**config.mk**
```make
export PLATFORM = ihp-sg13g2
export DESIGN_NAME = vga_sync_generator
export DESIGN_NICKNAME = d
export VERILOG_FILES = /design/src/rtl/vga_sync_generator.sv
export SDC_FILE = /design/constraint.sdc
export NUM_CORES = 1
export LEC_CHECK = 0
export ABC_AREA = 1
export BUFFER_PORTS_ARGS = -buffer_cell sg13g2_buf_2
export CORE_MARGIN = 30
export CORE_UTILIZATION = 48
export DETAILED_ROUTE_END_ITERATION = 16
export GPL_ROUTABILITY_DRIVEN = 0
export GPL_TIMING_DRIVEN = 1
export PLACE_DENSITY_LB_ADDON = 0.05
export SYNTH_ARGS = -nofsm -noshare
export SYNTH_HDL_FRONTEND = slang
export SYNTH_SLANG_ARGS = --single-unit
```
**constraint.sdc**
```tcl
create_clock -name clock_in -period 2.3 [get_ports clock_in]
set_input_delay 0 -clock clock_in [delete_from_list [all_inputs] [get_ports clock_in]]
set_output_delay 0 -clock clock_in [all_outputs]
set_load 0.02 [all_outputs]
```
**src/rtl/vga_sync_generator.sv**
```systemverilog
// VGA timing: x/y raster counters with hsync/vsync/video_on decoded in the same cycle as x/y, plus line/frame pulses.
// Latency: all outputs are registered and aligned with x/y. pix_en=0 freezes every output; the pulses drop to 0.
module vga_sync_generator #(
  parameter int   H_VISIBLE = 640,
  parameter int   H_FRONT   = 16,
  parameter int   H_SYNC    = 96,
  parameter int   H_BACK    = 48,
  parameter int   V_VISIBLE = 480,
  parameter int   V_FRONT   = 10,
  parameter int   V_SYNC    = 2,
  parameter int   V_BACK    = 33,
  parameter logic SYNC_POL  = 1'b0
) (
  input  logic       clock_in,
  input  logic       reset,
  input  logic       pix_en,
  output logic       hsync,
  output logic       vsync,
  output logic       video_on,
  output logic [9:0] x,
  output logic [9:0] y,
  output logic       line_start,
  output logic       frame_start
);

  localparam int H_TOTAL = H_VISIBLE + H_FRONT + H_SYNC + H_BACK;
  localparam int V_TOTAL = V_VISIBLE + V_FRONT + V_SYNC + V_BACK;

  localparam logic [9:0] X_LAST   = 10'(H_TOTAL - 1);
  localparam logic [9:0] Y_LAST   = 10'(V_TOTAL - 1);
  localparam logic [9:0] X_VIS    = 10'(H_VISIBLE);
  localparam logic [9:0] Y_VIS    = 10'(V_VISIBLE);
  localparam logic [9:0] HS_BEGIN = 10'(H_VISIBLE + H_FRONT);
  localparam logic [9:0] HS_END   = 10'(H_VISIBLE + H_FRONT + H_SYNC);
  localparam logic [9:0] VS_BEGIN = 10'(V_VISIBLE + V_FRONT);
  localparam logic [9:0] VS_END   = 10'(V_VISIBLE + V_FRONT + V_SYNC);

  logic       x_wrap;
  logic       y_wrap;
  logic [9:0] x_nxt;
  logic [9:0] y_nxt;
  logic       hs_act_nxt;
  logic       vs_act_nxt;
  logic       video_nxt;

  // Wrap on >= so a counter can never escape its legal range.
  always_comb begin
    x_wrap = (x >= X_LAST);
    y_wrap = (y >= Y_LAST);
    x_nxt  = x_wrap ? 10'd0 : x + 10'd1;
    y_nxt  = y;
    if (x_wrap) begin
      y_nxt = y_wrap ? 10'd0 : y + 10'd1;
    end
    hs_act_nxt = (x_nxt >= HS_BEGIN) && (x_nxt < HS_END);
    vs_act_nxt = (y_nxt >= VS_BEGIN) && (y_nxt < VS_END);
    video_nxt  = (x_nxt < X_VIS) && (y_nxt < Y_VIS);
  end

  // Decoding from the next-state counters keeps sync/video aligned with x/y.
  always_ff @(posedge clock_in) begin
    if (reset) begin
      x           <= 10'd0;
      y           <= 10'd0;
      hsync       <= ~SYNC_POL;
      vsync       <= ~SYNC_POL;
      video_on    <= 1'b0;
      line_start  <= 1'b0;
      frame_start <= 1'b0;
    end else begin
      line_start  <= pix_en & x_wrap;
      frame_start <= pix_en & x_wrap & y_wrap;
      if (pix_en) begin
        x        <= x_nxt;
        y        <= y_nxt;
        hsync    <= hs_act_nxt ? SYNC_POL : ~SYNC_POL;
        vsync    <= vs_act_nxt ? SYNC_POL : ~SYNC_POL;
        video_on <= video_nxt;
      end
    end
  end

endmodule

```
==> results of run 1 <==
power by group through the flow:
stage | Clock, W | Sequential (W) | Combinational [W]
4_1_cts | 0.000189 | 0.000609 | 0.0000701
5_1_grt | 0.000204 | 0.000610 | 0.0000786
3_5_place_dp | 0 | 0.000617 | 0.0000688
2_1_floorplan | 0 | 0.000623 | 0.0000370
6_report | 0.000181 | 0.000609 | 0.0000694
3_3_place_gp | 0 | 0.000616 | 0.0000687
flip-flops by register name, summed over array words and instances (netlist names):
signal       flops
x               10
y               10
frame_start      1
hsync            1
line_start       1
video_on         1
vsync            1
worst min-delay path: stages:
cell and delay [ns]:
buf_2 0.09, a21oi_1 0.08, nor3_1 0.04
placed cells by master (no fill, tap or decap), types with 2 or more instances in the layout:
cell type | synthesis | routed
a21oi_1 | 15 | 15
a21oi_2 | 2 | 2
and2_1 | 3 | 3
and3_1 | 2 | 2
buf_1 | 3 | 6
buf_2 | 0 | 27
buf_4 | 1 | 5
dfrbpq_1 | 25 | 25
inv_1 | 26 | 29
nand2_1 | 26 | 26
nand2_2 | 3 | 3
nand2b_1 | 2 | 2
nand3_1 | 13 | 13
nand3b_1 | 2 | 2
nor2_1 | 27 | 27
nor2_2 | 2 | 2
nor3_1 | 14 | 14
nor3_2 | 2 | 2
nor4_1 | 2 | 2
o21ai_1 | 10 | 10
tiehi | 1 | 25
cell type report:
class / count / area [um2] / share of cell area, %
inverter: 26 / 141.5 / 4.632
clock inverter: 3 / 16.33 / 0.5344
sequential: 25 / 1225 / 40.08
timing repair buffer: 34 / 304.8 / 9.976
tie: 25 / 181.4 / 5.938
multi-input combinational: 127 / 1114 / 36.46
clock buffer: 5 / 72.58 / 2.375
per-stage QoR:
step / cell area [um2] / hold WS, ns
floorplan: 2698 / 0.04990
finish: 3055 / 0.04585
CTS: 3055 / 0.04441
global placement: 2950 / 0.1617
detailed placement: 2950 / 0.1613
global route: 3055 / 0.05090
worst paths after layout:
kind | start | to | slack, ns | depth (start not counted)
max | x[1] | video_on | 0.78 | 12
min | pix_en | x[3] | 0.05 | 3
max reg2reg | x[1] | video_on | 0.78 | 12
min reg2reg | x[3] | x[3] | 0.31 | 2
layer usage:
| layer | part of all wire [%] | GRT usage (%) | vias up |
|---|---|---|---|
| Metal1 | - | - | 712 |
| Metal5 | 0 | 0 | - |
| Metal3 | 41 | 6.034 | 10 |
| Metal4 | 0.96 | 0 | 0 |
| Metal2 | 58 | 10.81 | 554 |
kinds of logic (layout without fill, tap and decap cells):
logic type | Yosys count | in the layout | synth area share (%)
compound gates | 28 | 28 | 10.57
buf+inv | 30 | 68 | 7.045
simple gates | 99 | 99 | 33.57
other cells | 1 | 25 | 0.2876
flops | 25 | 25 | 48.53
repair_timing:
item | CTS | global route
resized for setup | 0 | 0
hold buffers | 1 | 0
setup buffers | 0 | 0
endpoints found under the hold margin | 3 | 0
==> results by group, run 1 <==
Worst setup path
  – Worst setup SP type: register
  – Critical Path AT: 1.60 ns
  – WP data required: 2.38 ns
  – CP cell instances: nand2_2, nor2_2, nand2_2, nand3_1, nand3_1, nor3_2, nand3_1, and2_1, nor2_1, nor2_1, nand2_1, a21oi_2
  – Slowest stage cell, crit path: dfrbpq_1
  – Most Frequent Cell on Critical Path: nand3_1
  – CP Buf/Inv Count: 0
  – Crit Path Class: register to register
  – Slowest stage delay, CP: 0.23 ns
  – CP endpoint kind: register
  – Crit-path max FO: 5
  – Crit-path leading delay family: simple AND/OR/NAND/NOR gates

Timing
  – Max_slew headroom: 91.14%
  – Endpoints failing hold: 0
  – Finish-stage setup viols: 0
  – RSZ-0062 raised after global routing: false
  – Final Skew: 0.002692 ns
  – Achievable Freq: 0.6575 GHz
  – Final min period: 1.521 ns
  – Setup_tns: 0 ns
  – Period utilization: 66.13%
  – Setup ws final: 0.7790 ns
  – Worst-margin pin slew: 0.2220 ns
  – Max-fanout violation count: 0
  – Final slew viol count: 0

Logic synthesis
  – Synthesized area per cell: 13.79 um2
  – Post-Synthesis Cells: 183
  – Synth cell count leaders: nor2_1 (27), inv_1 (26), nand2_1 (26)
  – Top cell type's share of synthesized area: 48.53%
  – Ranking of synthesized cells by area: dfrbpq_1 (49%), nor2_1 (7.8%), nand2_1 (7.5%), inv_1 (5.6%), a21oi_1 (5.4%)
  – Synth area leader: dfrbpq_1
  – Yosys warning total: 1
  – Post-synthesis sequential area ratio: 48.53%
  – Prevailing post-synth register cell: dfrbpq_1
  – Count of cell types in the netlist: 22
  – Yosys reg bits: 25
  – Cell area after synthesis: 2524 um2
  – Most common cell in the netlist: nor2_1

Placed design
  – Post-Place Cells: 236
  – Input/output buffers: 27
  – DP Worst Slack: 0.7907 ns
  – DP Wirelength: 4.027 mm

Power and ir drop
  – Overall Power: 0.0008591 W
  – Pwr dens: 281.2 nW/um2
  – Peak supply drop: 2.100 mV
  – Combinational Power Share: 8.1%
  – Switch share: 17.52%
  – Int Pwr: 0.0007085 W
  – Seq pwr share: 70.9%
  – Static Leak: 138.7 nW
  – Sw power: 0.0001505 W
  – Clock share of power: 21.0%

GRT
  – Number of global-route vias before repair: 1347
  – Antenna violations before repair: 0
  – Gr usage total: 4.068%
  – Total gr overflow: 0
  – Pin count of the biggest net entering global routing: 9
  – First-pass GRT wire length: 8.092 mm

Floorplanning
  – Well Taps: 0
  – Die area: 17560 um2
  – Row count: 19
  – Placeable core area: 5171 um2
  – Die height: 132.5 um
  – Die span in x: 132.5 um
  – Initial core utilization: 48.81%
  – Ports: 28

Clock tree
  – CTS buffer count: 5
  – CTS sink count: 25
  – Root buffer cell: buf_4
  – CTS tree: done
  – # H-tree levels: 2
  – Clock Path Buffers: 2
  – Clock transition at the registers of the reported paths: 0.05 ns
  – Skew-Pair Late Insertion Delay: 0.20 ns

Route
  – DRT iter0 DRCs: 66
  – Post-route ant nets: 0
  – DR vias: 1276
  – Via/cell ratio: 5.208
  – DRC errors left: 0
  – First-pass DRT Iterations: 4
  – Drt wl/cell: 20.02 um
  – Metal2 wire length: 2.829 mm
  – WL final: 4.906 mm
  – Wire length on Metal4: 47 um
  – Metal3 WL: 2.030 mm

Worst hold path
  – Worst hold path class: primary input to register

Final layout
  – ANT cells: 0
  – Area growth, synth to finish: 21.06%
  – Util after Layout: 59.09%
  – Layout fillers: 314
  – Final Net Count: 247
  – Final cell count without fillers: 245
  – Layout cell share with drive strength beyond 1: 17.14%

Outcome
  – Status: finished, final reports clean

Run
  – Max-cap viol count: 0
Note: power is estimated with default switching activity, not from simulation.
==> run 2, diff against run 1 <==
Settings changed: ABC_AREA 1 to 0.
Clock period 2.3 ns to 1.4 ns, I/O delays scaled along.
==> results by group, run 2 <==
Timing
  – Setup_tns: 0 ns (unchanged)
  – Finish-stage setup viols: 0 (unchanged)
  – Final min period: 1.304 ns (-0.2168 ns)
  – Endpoints failing hold: 0 (unchanged)
  – Max-fanout violation count: 0 (unchanged)
  – Worst-margin pin slew: 0.2178 ns (-0.004239 ns)
  – Max_slew headroom: 91.31% (+0.17 points)
  – Achievable Freq: 0.7668 GHz (+17%)
  – Final slew viol count: 0 (unchanged)
  – Final Skew: 0.008618 ns (+0.005926 ns)
  – Period utilization: 93.15% (+27 points)
  – RSZ-0062 raised after global routing: false
  – Hold_ws: 0.06389 ns (+0.01803 ns)

Worst setup path
  – Crit Path Class: register to register
  – Slowest stage cell, crit path: dfrbpq_1
  – FF-to-FF End: vsync
  – Crit-path leading delay family: compound AO/OA/AOI/OAI gates
  – WP data required: 1.47 ns (-0.91 ns)
  – Worst r2r path cells: 6 (-6)
  – CP endpoint kind: register
  – CP Buf/Inv Count: 1 (+1)
  – CP cell instances: or3_1, a21o_1, buf_1, a21o_1, a221oi_1, a22oi_1
  – Worst setup SP type: register
  – Critical Path AT: 1.37 ns (-0.23 ns)
  – Slowest stage delay, CP: 0.24 ns (about the same)
  – Critical path launch point: x[5]
  – R2R Path Start: x[5]
  – Critical path depth: 6 (-6)
  – Worst reg-to-reg setup slack: 0.1 ns (-0.68 ns)
  – Most Frequent Cell on Critical Path: a21o_1
  – Critical Path End: vsync
  – Crit-path max FO: 7 (+2)

Route
  – WL final: 6.367 mm (+30%)
  – Post-route ant nets: 0 (unchanged)
  – Drt wl/cell: 24.12 um (+20%)
  – DRC errors left: 0 (unchanged)
  – DRT iter0 DRCs: 95 (+44%)
  – First-pass DRT Iterations: 4 (unchanged)
  – DR vias: 1616 (+27%)
  – Via/cell ratio: 6.121 (+18%)

Clock tree
  – # H-tree levels: 2 (unchanged)
  – Clock transition at the registers of the reported paths: 0.05 ns (about the same)
  – Root buffer cell: buf_4
  – CTS sink count: 25 (unchanged)
  – Clock Path Buffers: 2 (unchanged)
  – CTS buffer count: 5 (unchanged)
  – CTS tree: done
  – Skew-Pair Late Insertion Delay: 0.20 ns (about the same)

Logic synthesis
  – Most common cell in the netlist: dfrbpq_1
  – Yosys warning total: 1 (unchanged)
  – Post-synthesis sequential area ratio: 41.11% (-7.4 points)
  – Ranking of synthesized cells by area: dfrbpq_1 (41%), a21oi_1 (4.9%), and4_1 (4.9%), nor2_1 (4.9%), o21ai_1 (4.3%)
  – Synth cell count leaders: dfrbpq_1 (25), nor2_1 (20), a21oi_1 (16)
  – Compound-Gate Fraction of Synth Area: 18.56% (+8.0 points)
  – Yosys reg bits: 25 (unchanged)
  – Simple logic cell fraction of the synthesized area: 29.11% (-4.5 points)
  – XOR/XNOR Fraction of Synth Area: 0% (unchanged)
  – Mux cell area share after synthesis: 1.827% (+1.8 points)
  – Count of cell types in the netlist: 30 (+36%)
  – Synth area leader: dfrbpq_1
  – Largest family of logic cells by synthesized area: simple AND/OR/NAND/NOR gates
  – Post-Synthesis Cells: 196 (+7.1%)
  – Cell area after synthesis: 2979 um2 (+18%)
  – Top cell type's share of synthesized area: 41.11% (-7.4 points)
  – Synthesized area per cell: 15.20 um2 (+10%)
  – Prevailing post-synth register cell: dfrbpq_1

GRT
  – Number of global-route vias before repair: 1648 (+22%)
  – Antenna violations before repair: 0 (unchanged)
  – Pin count of the biggest net entering global routing: 9 (unchanged)
  – First-pass GRT wire length: 10.37 mm (+28%)
  – Gr usage total: 4.632% (+0.56 points)
  – Total gr overflow: 0 (unchanged)

Final layout
  – Area growth, synth to finish: 16.20%
  – Most common cell after layout, fill and taps aside: buf_2
  – Layout cell share with drive strength beyond 1: 13.26% (-3.9 points)
  – ANT cells: 0 (unchanged)
  – Final Net Count: 266 (+7.7%)
  – Post-route cell area: 3462 um2 (+13%)
  – Biggest registers after layout: x: 10 flops, y: 10 flops
  – Util after Layout: 58.53% (-0.56 points)
  – Most frequent cells in the layout: buf_2 (27), dfrbpq_1 (25), tiehi (25)

Worst hold path
  – Hold Startpoint: pix_en
  – Worst hold path class: primary input to register

Run
  – Max-cap viol count: 0 (unchanged)

Floorplanning
  – Die area: 19260 um2 (+9.7%)
  – Well Taps: 0 (unchanged)
  – Initial core utilization: 50.37% (+1.6 points)
  – Row count: 20 (+1)
  – Ports: 28 (unchanged)
  – Placeable core area: 5915 um2 (+14%)
  – Die span in x: 138.8 um (+4.7%)
  – Die height: 138.8 um (+4.7%)

Power and ir drop
  – Overall Power: 0.001323 W (+54%)
  – Peak supply drop: 4.782 mV (+130%)
  – Pwr dens: 382.3 nW/um2 (+36%)
  – Static Leak: 162.1 nW (+17%)

Outcome
  – Status: finished, final reports clean

Placed design
  – Placed cell areas: 3348 um2 (+13%)
  – DP Wirelength: 5.062 mm (+26%)
  – Input/output buffers: 27 (unchanged)
-- run 2: cell count changes after synthesis, sizes merged, moves of 4 or more --
| cell | before | now |
|---|---|---|
| a221oi | 0 | 5 |
| nand4 | 0 | 9 |
| o21ai | 10 | 14 |
| nand2 | 29 | 9 |
| nor2 | 29 | 21 |
| and4 | 0 | 10 |
| a21o | 0 | 7 |
| a22oi | 1 | 11 |
| nor3 | 16 | 2 |
| buf | 4 | 16 |
| inv | 26 | 10 |
-- run 2: where the power goes --
group	internal (W)	switching (W)	total [W]
clock	0.000139	0.000163	0.000301
combinational	0.0000174	0.0000392	0.0000567
sequential	0.000961	0.00000482	0.000965
total	0.00112	0.000207	0.00132
-- run 2: final cells by class --
type	count	area, um2
Fill cell	351	2453
Multi-Input combinational cell	144	1477
Sequential cell	25	1225
Timing Repair Buffer	52	435.5
Tie cell	25	181.4
Clock buffer	5	72.58
Inverter	10	54.43
Clock inverter	3	16.33
-- run 2: cells by family (layout without fill, tap and decap cells) --
| logic type | count (synthesis) | count (layout) |
|---|---|---|
| AO/OA/AOI/OAI | 53 | 53 |
| other | 1 | 25 |
| buffers and inverters | 26 | 70 |
| multiplexers | 3 | 3 |
| flip-flops | 25 | 25 |
| AND/OR/NAND/NOR | 88 | 88 |
-- run 2: metal layers --
layer / global-route usage (%) / routed length, um / vias up / part of all wire (%)
Metal2: 12.53 / 3621 / 742 / 57
Metal1: - / - / 842 / -
Metal5: 0 / 0 / - / 0
Metal4: 0 / 135 / 0 / 2.1
Metal3: 6.670 / 2611 / 32 / 41
-- run 2: what timing repair did --
item / in CTS / in global routing
endpoints found under the setup margin: 0 / 6
hold buffers: 1 / 0
setup buffers: 0 / 1
gates resized for setup: 0 / 1
hold endpoints to repair: 2 / 0
-- run 2: metrics by stage --
| stage | cells | setup slack [ns] |
|---|---|---|
| 6_report | 264 | 0.09587 |
| 5_1_grt | 264 | 0.003258 |
| 4_1_cts | 263 | 0.07443 |
| 3_5_place_dp | 254 | 0.1004 |
| 3_3_place_gp | 254 | 0.1423 |
| 2_1_floorplan | 220 | 0.1679 |
-- run 2: worst register-to-register path, delay by kind of cell (launching register included) --
kind,cells,stage delay (ns)
AO/OA/AOI/OAI,4,0.58
buffers and inverters,1,0.13
flip-flops,1,0.24
AND/OR/NAND/NOR,1,0.22
-- run 2: how the worst min path moves through the flow --
stage                        to  slack [ns]  depth (start not counted)
detailed placement         y[6]        0.20                          2
CTS                        y[1]        0.06                          3
floorplan           frame_start        0.15                          2
finish                     y[1]        0.06                          3
global route               y[1]        0.06                          3
global placement           y[6]        0.21                          2
